$ cat src/rtl/alu_pkg.sv
// +----------------------------------------------------------------------------
// | alu_pkg : op encoding, FSM state type and default sizes for alu_unit
// | Rev 1.0
// +----------------------------------------------------------------------------
`default_nettype none

package alu_pkg;

  localparam int ALU_WIDTH = 24;
  localparam int ALU_CNT_W = 5;

  localparam logic [2:0] OP_PASSB = 3'b000;
  localparam logic [2:0] OP_ADD   = 3'b001;
  localparam logic [2:0] OP_SUB   = 3'b010;
  localparam logic [2:0] OP_INC   = 3'b011;
  localparam logic [2:0] OP_MUL   = 3'b100;
  localparam logic [2:0] OP_AND   = 3'b101;
  localparam logic [2:0] OP_OR    = 3'b110;
  localparam logic [2:0] OP_RSVD  = 3'b111;

  typedef enum logic [0:0] {
    ST_IDLE = 1'b0,
    ST_MUL  = 1'b1
  } state_t;

endpackage

`default_nettype wire

$ cat src/rtl/alu_mul_seq.sv
// +----------------------------------------------------------------------------
// | alu_mul_seq : WIDTH-iteration shift-add multiplier, low WIDTH bits kept
// | Rev 1.0
// +----------------------------------------------------------------------------
`default_nettype none

module alu_mul_seq #(
  parameter int WIDTH = 24,
  parameter int CNT_W = 5
) (
  input  logic             clk,
  input  logic             reset,
  input  logic             start,
  input  logic [WIDTH-1:0] a_in,
  input  logic [WIDTH-1:0] b_in,
  output logic             done,
  output logic [WIDTH-1:0] product
);

  localparam logic [CNT_W-1:0] LAST_ITER = CNT_W'(WIDTH - 1);

  logic [WIDTH-1:0] a_q, a_d;
  logic [WIDTH-1:0] b_q, b_d;
  logic [WIDTH-1:0] acc_q, acc_d;
  logic [WIDTH-1:0] acc_next;
  logic [CNT_W-1:0] cnt_q, cnt_d;
  logic             run_q, run_d;

  always_comb begin
    acc_next = acc_q + (b_q[0] ? a_q : '0);
    a_d      = a_q;
    b_d      = b_q;
    acc_d    = acc_q;
    cnt_d    = cnt_q;
    run_d    = run_q;
    done     = 1'b0;
    if (run_q) begin
      acc_d = acc_next;
      a_d   = a_q << 1;
      b_d   = b_q >> 1;
      cnt_d = cnt_q + CNT_W'(1);
      if (cnt_q == LAST_ITER) begin
        done  = 1'b1;
        run_d = 1'b0;
        cnt_d = '0;
      end
    end else if (start) begin
      a_d   = a_in;
      b_d   = b_in;
      acc_d = '0;
      cnt_d = '0;
      run_d = 1'b1;
    end
  end

  // Product already includes the final iteration so the caller can register it on done.
  assign product = acc_next;

  always_ff @(posedge clk) begin
    if (reset) begin
      a_q   <= '0;
      b_q   <= '0;
      acc_q <= '0;
      cnt_q <= '0;
      run_q <= 1'b0;
    end else begin
      a_q   <= a_d;
      b_q   <= b_d;
      acc_q <= acc_d;
      cnt_q <= cnt_d;
      run_q <= run_d;
    end
  end

endmodule

`default_nettype wire

$ cat src/rtl/alu_unit.sv
// +----------------------------------------------------------------------------
// | alu_unit : AC-side ALU with single-cycle ops, sequential MUL and flags.
// | Optional carry/borrow flag output when ALU_CARRY_FLAG_EN is defined.
// | Rev 1.0
// +----------------------------------------------------------------------------
`default_nettype none

module alu_unit
  import alu_pkg::*;
#(
  parameter int WIDTH = ALU_WIDTH,
  parameter int CNT_W = ALU_CNT_W
) (
  input  logic             clk,
  input  logic             reset,
  input  logic             start,
  input  logic [2:0]       op,
  input  logic [WIDTH-1:0] ac_in,
  input  logic [WIDTH-1:0] bus_in,
  output logic [WIDTH-1:0] result,
  output logic             done,
  output logic             busy,
  output logic             z_flag
`ifdef ALU_CARRY_FLAG_EN
  ,
  output logic             c_flag
`endif
);

  state_t           state_q, state_d;
  logic [WIDTH-1:0] result_q, result_d;
  logic             done_q, done_d;
  logic             z_q, z_d;
  logic [WIDTH-1:0] alu_res;
  logic             mul_start;
  logic             mul_done;
  logic [WIDTH-1:0] mul_product;

  assign mul_start = start && (state_q == ST_IDLE) && (op == OP_MUL);

  alu_mul_seq #(
    .WIDTH (WIDTH),
    .CNT_W (CNT_W)
  ) u_mul (
    .clk     (clk),
    .reset   (reset),
    .start   (mul_start),
    .a_in    (ac_in),
    .b_in    (bus_in),
    .done    (mul_done),
    .product (mul_product)
  );

  always_comb begin
    alu_res = ac_in;
    case (op)
      OP_PASSB: alu_res = bus_in;
      OP_ADD:   alu_res = ac_in + bus_in;
      OP_SUB:   alu_res = ac_in - bus_in;
      OP_INC:   alu_res = ac_in + WIDTH'(1);
      OP_AND:   alu_res = ac_in & bus_in;
      OP_OR:    alu_res = ac_in | bus_in;
      default:  alu_res = ac_in;
    endcase
  end

`ifdef ALU_CARRY_FLAG_EN
  logic c_q, c_d;
  logic alu_carry;

  // A wrapped sum is smaller than either addend, which gives ADD carry without a wide adder.
  always_comb begin
    alu_carry = 1'b0;
    case (op)
      OP_ADD:  alu_carry = (alu_res < ac_in);
      OP_SUB:  alu_carry = (ac_in < bus_in);
      OP_INC:  alu_carry = &ac_in;
      default: alu_carry = 1'b0;
    endcase
  end
`endif

  always_comb begin
    state_d  = state_q;
    result_d = result_q;
    z_d      = z_q;
    done_d   = 1'b0;
`ifdef ALU_CARRY_FLAG_EN
    c_d      = c_q;
`endif
    case (state_q)
      ST_IDLE: begin
        if (start) begin
          if (op == OP_MUL) begin
            state_d = ST_MUL;
          end else begin
            result_d = alu_res;
            z_d      = (alu_res == '0);
            done_d   = 1'b1;
`ifdef ALU_CARRY_FLAG_EN
            c_d      = alu_carry;
`endif
          end
        end
      end
      ST_MUL: begin
        if (mul_done) begin
          state_d  = ST_IDLE;
          result_d = mul_product;
          z_d      = (mul_product == '0);
          done_d   = 1'b1;
`ifdef ALU_CARRY_FLAG_EN
          c_d      = 1'b0;
`endif
        end
      end
      default: state_d = ST_IDLE;
    endcase
  end

  always_ff @(posedge clk) begin
    if (reset) begin
      state_q  <= ST_IDLE;
      result_q <= '0;
      done_q   <= 1'b0;
      z_q      <= 1'b0;
`ifdef ALU_CARRY_FLAG_EN
      c_q      <= 1'b0;
`endif
    end else begin
      state_q  <= state_d;
      result_q <= result_d;
      done_q   <= done_d;
      z_q      <= z_d;
`ifdef ALU_CARRY_FLAG_EN
      c_q      <= c_d;
`endif
    end
  end

  assign result = result_q;
  assign done   = done_q;
  assign busy   = (state_q == ST_MUL);
  assign z_flag = z_q;
`ifdef ALU_CARRY_FLAG_EN
  assign c_flag = c_q;
`endif

endmodule

`default_nettype wire
$ cat config.mk
export PLATFORM = ihp-sg13g2
export DESIGN_NAME = alu_unit
export DESIGN_NICKNAME = d
export VERILOG_FILES = /design/src/rtl/alu_pkg.sv /design/src/rtl/alu_mul_seq.sv /design/src/rtl/alu_unit.sv
export SDC_FILE = /design/constraint.sdc
export NUM_CORES = 1
export LEC_CHECK = 0
export ABC_AREA = 1
export ABC_CLOCK_PERIOD_IN_PS = 2860
export BUFFER_PORTS_ARGS = -buffer_cell sg13g2_buf_2
export CORE_MARGIN = 25
export CORE_UTILIZATION = 40
export DETAILED_ROUTE_END_ITERATION = 7
export MAX_ROUTING_LAYER = Metal4
export PLACE_DENSITY = 0.64
export SYNTH_ARGS = -nofsm -noshare
export SYNTH_HDL_FRONTEND = slang
export SYNTH_SLANG_ARGS = --single-unit
$ cat constraint.sdc
create_clock -name clk -period 2.86 [get_ports clk]
set_input_delay 0.429 -clock clk [delete_from_list [all_inputs] [get_ports clk]]
set_output_delay 0.429 -clock clk [all_outputs]
set_load 0.005 [all_outputs]
==> qor.csv, run 1 <==
metric,value,unit
outcome,"complete, but fails checks",
postCtsHoldBufs,0,
start_kind,input port,
fp.dieH,242,um
wl_metal2,16.7,mm
drive_above_1_share,12.9,%
antenna_found_initial,0,
grtUsagemetal2,17.8,%
slew_violations,0,
overflow,0,
synthesis.area,14700,um2
wl_per_cell,21.5,um
cts-root-buf,buf_8,
finalCritPeriodShare,99.3,%
slowest_stage,o21ai_1,
yosys-top-cells-count,"225 x nand2_1, 175 x a21oi_1, 118 x o21ai_1",
slew_headroom,85.2,%
synth_area_per_cell,12.5,um2
synth_most_common_cell,nand2_1,
dieArea,58500,um2
grt_use_metal4,0.0521,%
viasPerCell,5.58,
final_nets,1640,
timing.fmax,0.352,GHz
cts_tree,done,
diodes,0,
place_hpwl,28.2,mm
cts_sinks,105,
cpMostUsedCell,nand2_2,
htreeDepth,4,
place_area,17100,um2
worst_clock_skew,0.0109,ns
hold_viol_final,0,
detail_route.iter0.violations,529,
synthesis.instances,1177,
yosysSeqAreaShare,35.0,%
fin_area,18300,um2
cts_buffers,17,
taps,0,
gr-max-usage-layer,Metal2,
wl_metal4,1.44,mm
p_leak,1180,nW
num_rows,50,
yosysWarnings,1,
worst_slew_pin_slew,0.372,ns
synth_top_flop_cell,dfrbpq_1,
clkTransAtPathRegs,0.03,ns
stdcell_count,1591,
ys_seq_elements,105,
dpl.cell_count,1538,
first_pass_iters,5,
grt_usage,10.6,%
setup_violations,0,
num_vias,8870,
path_max_fanout,4,
clk_latency,0.31,ns
antenna_left,0,
core_area,36100,um2
ioPinCount,81,
pre_cts_ws,-0.293,ns
syn2layout_area_growth,24.5,%
die_w,242,um
grt_max_degree,17,
finalSetupTns,0,ns
min_period,2.84,ns
cap_violations,0,
powerDensity,218,nW/um2
power.total,3.98,mW
ys_types,35,
synth_top_area_share,35.0,%
grt_pass1_wl,52.6,mm
setup_ws,0.0193,ns
routed_wirelength,34.2,mm
fill_cells,2240,
hp-class,reg2reg,
violations,fanout limit,
vdd_drop_max,6.08,mV
route.detailed.drc,0,
required,3.05,ns
drv_fanout,1,
start_util,40.7,%
synth_top_area_cell,dfrbpq_1,
synth_area_leaders,"dfrbpq_1 35%, nand2_1 11%, a21oi_1 11%, o21ai_1 7.3%, a22oi_1 4.9%",
place_congestion,0.616,
slowest_delay,0.16,ns
routed-wl-metal3,16.1,mm
rsz0062_at_grt,yes,
clockBufferDepth,2,
grt_use_metal3,13.2,%
crit_arrival,3.03,ns
critical_path_class,in2reg,
grt_pass1_vias,8758,
numPortBuffers,80,
cp-end-kind,flop,
## through the flow
stage                     util (%)  hold slack, ns
after floorplan                  -           0.279
after global placement        47.2           0.292
after detailed placement      47.2           0.295
after CTS                     49.4           0.305
after global routing          50.7           0.316
final                         50.7           0.300
## path summary, 6_finish.rpt
| check | from | to | slack [ns] | cells past startpoint |
|---|---|---|---|---|
| min | result[10]$_SDFFE_PP0P_ | result[10]$_SDFFE_PP0P_ | 0.30 | 2 |
| min reg2reg | result[10]$_SDFFE_PP0P_ | result[10]$_SDFFE_PP0P_ | 0.30 | 2 |
| max reg2reg | u_mul.b_q[0]$_SDFFE_PP0P_ | z_flag$_SDFFE_PP0P_ | 0.18 | 32 |
| max | op[1] | z_flag$_SDFFE_PP0P_ | 0.02 | 35 |
## logic make-up (layout without fill, tap and decap cells)
group,after synthesis,in the layout,share of synthesized area (%)
AND/OR/NAND/NOR,473,473,26.1
XOR/XNOR,26,26,2.57
AO/OA/AOI/OAI,384,384,25.2
other,1,105,0.0493
buffers and inverters,188,498,11.1
flip-flops,105,105,35.0
## sequential cells by signal (all words and copies together), names as in the netlist
signal       flops
busy             1
done             1
result          24
u_mul.a_q       24
u_mul.acc_q     24
u_mul.b_q       24
u_mul.cnt_q      5
u_mul.run_q      1
z_flag           1
## power by group
part | internal (mW) | switching (mW)
logic | 0.241 | 0.374
clock network | 0.846 | 0.451
registers | 2.05 | 0.0189
total | 3.14 | 0.844
## layout make-up
class                           instances  area (um2)  area share [%]
Tie cell                              105         762            4.16
Clock inverter                          7        38.1           0.208
Timing Repair Buffer                  353        2810            15.3
Sequential cell                       105        5150            28.1
Multi-Input combinational cell        883        8100            44.2
Inverter                              121         715            3.90
Clock buffer                           17         749            4.09
## critical path: cells and delay by family
| family | cells | cell delay (ns) |
|---|---|---|
| XOR/XNOR | 1 | 0.16 |
| AND/OR/NAND/NOR | 28 | 1.92 |
| buffers and inverters | 4 | 0.29 |
| AO/OA/AOI/OAI | 2 | 0.23 |
## placed cells by master (no fill, tap or decap), types with 2 or more instances in the layout
master    Yosys  routed
xor2_1       12      12
nor3_1       19      18
dfrbpq_1    105     104
nand2_1     225     196
nand2b_1     13      13
nor2b_2       1       2
nand3_1      58      58
nor2b_1      29      28
xnor2_1      14      14
a21o_1       15      15
a221oi_1      2       2
nand3b_1      4       4
a21oi_1     175     171
inv_2        17      17
inv_8         1       2
o21ai_1     118     118
inv_1       103     109
a21oi_2       8      12
nand4_1       3       3
and2_1        5       5
nor4_1        6       6
buf_2         4      87
nand2_2      17      46
buf_16        2      17
buf_1        36     262
nor2_2        5      13
buf_8        19       4
a22oi_1      66      66
tiehi         1     105
nor3_2        2       3
nor2_1       83      75
## repair_timing
action / CTS / global route
setup buffers: 0 / 29
endpoints found under the setup margin: 0 / 13
resized for setup: 0 / 54
## routing by layer
metal,vias to the layer above,share of wire (%)
Metal1,4742,-
Metal2,3891,49
Metal3,237,47
Metal4,0,4.2
Metal5,-,0
Power figures use the tool's default switching activity.
==> inputs of run 2 (changes only) <==
--- a/config.mk
+++ b/config.mk
@@ -13,6 +13,7 @@
 export DETAILED_ROUTE_END_ITERATION = 7
 export MAX_ROUTING_LAYER = Metal4
 export PLACE_DENSITY = 0.64
+export RECOVER_POWER = 50
 export SYNTH_ARGS = -nofsm -noshare
 export SYNTH_HDL_FRONTEND = slang
 export SYNTH_SLANG_ARGS = --single-unit
==> constraint.sdc (replaced) <==
create_clock -name clk -period 2.86 [get_ports clk]
set_input_delay 0.429 -clock clk [delete_from_list [all_inputs] [get_ports clk]]
set_output_delay 0.429 -clock clk [all_outputs]
set_load 0.1 [all_outputs]
==> qor.csv, run 2 (synthesis results as in run 1) <==
metric,value,unit,change
rsz0062_at_grt,yes,,unchanged
min_from,result[10]$_SDFFE_PP0P_,,unchanged
final-seq-area,5150,um2,unchanged
first_pass_iters,5,,unchanged
hold_viol_final,0,,unchanged
worst_slew_pin_slew,0.446,ns,was 0.372 ns
swShare,23.4,%,was 21.2%
diodes,0,,unchanged
r2r_start,u_mul.b_q[0]$_SDFFE_PP0P_,,unchanged
detail_route.iter0.violations,484,,was 529
grt_pass1_vias,8758,,unchanged
slowest_stage,o21ai_1,,unchanged
syn2layout_area_growth,24.2,%,was 24.5%
die_w,242,um,unchanged
start_util,40.7,%,unchanged
ioPinCount,81,,unchanged
fin_area,18300,um2,about the same
cts_sinks,105,,unchanged
vdd_drop_max,8.16,mV,was 6.08 mV
p_int,3.13,mW,was 3.14 mW
cpMostUsedCell,nand2_2,,unchanged
drive_above_1_share,11.3,%,was 12.9%
r2r.worst_path.cells,32,,unchanged
routed_wirelength,34.2,mm,about the same
wl_per_cell,21.5,um,about the same
power.net_switching,0.958,mW,was 0.844 mW
r2r_end,z_flag$_SDFFE_PP0P_,,unchanged
min_period,2.84,ns,about the same
powerDensity,224,nW/um2,was 218 nW/um2
cp-end-kind,flop,,unchanged
grt_pass1_wl,52.6,mm,unchanged
path_max_fanout,4,,unchanged
dieArea,58500,um2,unchanged
outcome,"complete, but fails checks",,unchanged
r2r_slack,0.17,ns,was 0.18 ns
required,3.05,ns,about the same
worst_clock_skew,0.00988,ns,was 0.0109 ns
pwr-share-seq,50.6,%,was 52.0%
cts_tree,done,,unchanged
pwr-share-comb,17.7,%,was 15.4%
multi_input_area,8100,um2,unchanged
fill_cells,2249,,was 2240
viasPerCell,5.57,,was 5.58
finalCritPeriodShare,99.2,%,was 99.3%
htreeDepth,4,,unchanged
start_kind,input port,,unchanged
numPortBuffers,80,,unchanged
grt_max_degree,17,,unchanged
critical_path_class,in2reg,,unchanged
crit_arrival,3.03,ns,about the same
place_area,17100,um2,unchanged
cts_buffers,17,,unchanged
violations,fanout limit,,unchanged
route.detailed.drc,0,,unchanged
clkTransAtPathRegs,0.03,ns,about the same
slowest_delay,0.16,ns,about the same
finalSetupTns,0,ns,unchanged
clockBufferDepth,2,,unchanged
place_hpwl,28.2,mm,unchanged
final_nets,1640,,unchanged
cap_violations,0,,unchanged
antenna_found_initial,0,,unchanged
clkPwrFrac,31.7,%,was 32.6%
num_vias,8863,,was 8870
core_area,36100,um2,unchanged
cts-root-buf,buf_8,,unchanged
setup_violations,0,,unchanged
layout_common_cells,"289 x buf_1, 196 x nand2_1, 171 x a21oi_1",,"was 262 x buf_1, 196 x nand2_1, 171 x a21oi_1"
slew_violations,0,,unchanged
num_rows,50,,unchanged
final_common_cell,buf_1,,unchanged
clk_latency,0.31,ns,about the same
fp.dieH,242,um,unchanged
slew_headroom,82.2,%,was 85.2%
min_to,result[10]$_SDFFE_PP0P_,,unchanged
grt_usage,10.6,%,unchanged
overflow,0,,unchanged
place_congestion,0.616,,unchanged
p_leak,1180,nW,about the same
timing.fmax,0.352,GHz,about the same
hp-class,reg2reg,,unchanged
drv_fanout,1,,unchanged
taps,0,,unchanged
hold_depth,2,,unchanged
antenna_left,0,,unchanged
-- run 2: what timing repair did --
| action | 4_1_cts | 5_1_grt |
|---|---|---|
| endpoints found under the hold margin | 0 | 0 |
| setup buffers | 0 | 29 |
| resized for setup | 0 | 54 |
| endpoints found under the setup margin | 0 | 13 |
| hold buffers | 0 | 0 |
-- run 2: metrics by stage --
stage          setup WS [ns]  cells  hold slack [ns]  power [mW]  util [%]
2_1_floorplan       -0.00418   1281            0.279        2.57         -
3_3_place_gp          -0.195   1538            0.292        2.78      47.2
3_5_place_dp          -0.293   1538            0.295        2.79      47.2
4_1_cts               0.0265   1562            0.305        4.10      49.4
5_1_grt               -0.226   1591            0.316        4.26      50.6
6_report              0.0222   1591            0.298        4.09      50.6
-- run 2: worst max-delay path by stage --
stage,from,endpoint,slack (ns),cells after the start
floorplan,bus_in[1],z_flag$_SDFFE_PP0P_,-0.004,29
finish,op[1],z_flag$_SDFFE_PP0P_,0.02,33
global placement,bus_in[1],z_flag$_SDFFE_PP0P_,-0.20,33
CTS,u_mul.b_q[0]$_SDFFE_PP0P_,z_flag$_SDFFE_PP0P_,0.03,34
detailed placement,op[1],z_flag$_SDFFE_PP0P_,-0.29,33
global route,op[1],z_flag$_SDFFE_PP0P_,-0.23,33
-- run 2: power groups by stage --
stage,registers (mW),clock network (mW),logic (mW)
floorplan,2.20,0,0.364
global placement,2.09,0,0.693
detailed placement,2.09,0,0.699
CTS,2.07,1.33,0.701
global route,2.07,1.39,0.803
finish,2.07,1.30,0.725
-- run 2: cell type report --
type,count,area share [%]
clock buffers,17,4.10
clock inverters,7,0.209
inverters,121,3.91
multi-input cells,883,44.3
flip-flops and latches,105,28.2
tie cells,105,4.17
repair buffers,353,15.1
-- run 2: routing by layer --
metal	part of all wire, %	vias to the layer above	global-route usage (%)	routed length, um
Metal3	47	247	13.2	16100
Metal5	0	-	-	0
Metal2	49	3878	17.8	16600
Metal1	-	4738	-	-
Metal4	4.4	0	0.0521	1490
-- run 2: critical path: cells and delay by family --
kind / cells / cell delay (ns)
buffers and inverters: 3 / 0.19
XOR/XNOR: 1 / 0.16
AND/OR/NAND/NOR: 25 / 1.81
AO/OA/AOI/OAI: 4 / 0.43
==> inputs of run 3 (changes only) <==
--- a/config.mk
+++ b/config.mk
@@ -9,10 +9,10 @@
 export ABC_CLOCK_PERIOD_IN_PS = 2860
 export BUFFER_PORTS_ARGS = -buffer_cell sg13g2_buf_2
 export CORE_MARGIN = 25
-export CORE_UTILIZATION = 40
+export CORE_UTILIZATION = 55
 export DETAILED_ROUTE_END_ITERATION = 7
 export MAX_ROUTING_LAYER = Metal4
-export PLACE_DENSITY = 0.64
+export PLACE_DENSITY = 0.83
 export RECOVER_POWER = 50
 export SYNTH_ARGS = -nofsm -noshare
 export SYNTH_HDL_FRONTEND = slang
==> qor.csv, run 3 (synthesis results as in run 1) <==
metric,value,unit,change
outcome,"complete, but fails checks",,unchanged
violations,"fanout limit, setup timing",,was fanout limit
htreeDepth,4,,unchanged
setup_violations,5,,was 0
dieArea,45600,um2,was 58500 um2
p_leak,563,nW,was 1180 nW
timing.fmax,0.338,GHz,was 0.352 GHz
hold_viol_final,0,,unchanged
place_congestion,0.624,,was 0.616
cp-end-kind,flop,,unchanged
slew_violations,0,,unchanged
taps,0,,unchanged
place_hpwl,27.3,mm,was 28.2 mm
gr-max-usage-layer,Metal2,,unchanged
path_max_fanout,4,,unchanged
routed_wirelength,34.3,mm,was 34.2 mm
drv_fanout,1,,unchanged
numPortBuffers,80,,unchanged
worst_clock_skew,0.00397,ns,was 0.00988 ns
powerDensity,226,nW/um2,was 224 nW/um2
grtUsagemetal2,23.8,%,was 17.8%
viasPerCell,5.80,,was 5.57
overflow,0,,unchanged
core_area,25800,um2,was 36100 um2
finalCritPeriodShare,104,%,was 99.2%
grt_pass1_vias,8644,,was 8758
grt_usage,13.5,%,was 10.6%
start_util,56.9,%,was 40.7%
dpl.cell_count,1511,,was 1538
grt_use_metal3,15.9,%,was 13.2%
antenna_left,0,,unchanged
fp.dieH,214,um,was 242 um
grt_use_metal4,0.0193,%,was 0.0521%
cts_sinks,105,,unchanged
cts_tree,done,,unchanged
slowest_delay,0.16,ns,about the same
critical_path_class,in2reg,,unchanged
final_nets,1621,,was 1640
num_vias,9121,,was 8863
cpMostUsedCell,nand2_2,,unchanged
clk_latency,0.30,ns,was 0.31 ns
hp-class,reg2reg,,unchanged
vdd_drop_max,7.34,mV,was 8.16 mV
fill_cells,1355,,was 2249
clockBufferDepth,2,,unchanged
diodes,0,,unchanged
num_rows,42,,was 50
setup_ws,-0.100,ns,was 0.0222 ns
finalSetupTns,-0.229,ns,was 0 ns
grt_pass1_wl,52.7,mm,was 52.6 mm
final_common_cell,buf_1,,unchanged
cts_buffers,17,,unchanged
syn2layout_area_growth,23.4,%,was 24.2%
slew_headroom,82.0,%,was 82.2%
ioPinCount,81,,unchanged
clkTransAtPathRegs,0.03,ns,about the same
slowest_stage,nor3_2,,was o21ai_1
min_period,2.96,ns,was 2.84 ns
wl_per_cell,21.8,um,was 21.5 um
route.detailed.drc,0,,unchanged
die_w,214,um,was 242 um
detail_route.iter0.violations,543,,was 484
crit_arrival,3.14,ns,was 3.03 ns
required,3.04,ns,was 3.05 ns
worst_slew_pin_slew,0.452,ns,was 0.446 ns
stdcell_count,1572,,was 1591
holdWs,0.300,ns,was 0.298 ns
layout_common_cells,"275 x buf_1, 200 x nand2_1, 170 x a21oi_1",,"was 289 x buf_1, 196 x nand2_1, 171 x a21oi_1"
first_pass_iters,5,,unchanged
drive_above_1_share,11.1,%,was 11.3%
start_kind,input port,,unchanged
antenna_found_initial,0,,unchanged
rsz0062_at_grt,yes,,unchanged
grt_max_degree,17,,unchanged
cap_violations,0,,unchanged
cts-root-buf,buf_8,,unchanged
run 3: cell count changes in the layout (fill, tap and decap cells not counted):
cell,delta
a21oi_1,-1
a21oi_2,+1
buf_1,-14
buf_2,-6
buf_4,+1
inv_1,+1
inv_2,-1
nand2_1,+4
nand2_2,-4
nor2b_1,-3
nor2b_2,+3
nor4_1,-2
nor4_2,+2
run 3: stage by stage:
stage / util [%] / area [um2] / setup WS, ns / power (mW)
2_1_floorplan: - / 15500 / -0.00418 / 2.57
3_3_place_gp: 65.3 / 16900 / -0.142 / 2.76
3_5_place_dp: 65.3 / 16900 / -0.275 / 2.77
4_1_cts: 68.4 / 17700 / 0.00771 / 4.08
5_1_grt: 70.2 / 18100 / -0.333 / 4.24
6_report: 70.2 / 18100 / -0.100 / 4.09
run 3: power by group:
part           switching, mW  total [mW]  internal (mW)
Combinational          0.497       0.727          0.229
Sequential            0.0185        2.07           2.05
Clock                  0.451        1.30          0.845
run 3: final cells by class:
type / count / area [um2] / area share, %
Timing Repair Buffer: 334 / 2620 / 14.4
Sequential cell: 105 / 5150 / 28.4
Clock inverter: 7 / 38.1 / 0.210
Multi-Input combinational cell: 883 / 8120 / 44.8
Tie cell: 105 / 762 / 4.20
Clock buffer: 17 / 749 / 4.13
Inverter: 121 / 713 / 3.93
run 3: critical path, delay by kind of cell:
kind	cells	cell delay [ns]
simple gates	26	2.13
compound gates	4	0.42
xor+xnor	1	0.09
buf+inv	2	0.07
run 3: final timing paths:
kind / startpoint / end / slack [ns] / depth (start not counted)
setup / recovery: op[1] / z_flag$_SDFFE_PP0P_ / -0.10 / 33
hold / removal: result[9]$_SDFFE_PP0P_ / result[9]$_SDFFE_PP0P_ / 0.30 / 2
setup reg to reg: u_mul.b_q[0]$_SDFFE_PP0P_ / z_flag$_SDFFE_PP0P_ / -0.05 / 33
hold reg to reg: result[9]$_SDFFE_PP0P_ / result[9]$_SDFFE_PP0P_ / 0.30 / 2
run 3: layer usage:
| layer | share of wire [%] | wire (um) |
|---|---|---|
| Metal2 | 50 | 17200 |
| Metal3 | 45 | 15300 |
| Metal4 | 5.4 | 1860 |
| Metal5 | 0 | 0 |
run 3: timing repair:
item	4_1_cts	5_1_grt
resized for setup	2	56
setup endpoints to repair	1	12
setup buffers	0	37
hold buffers	0	0
pin swaps	0	24
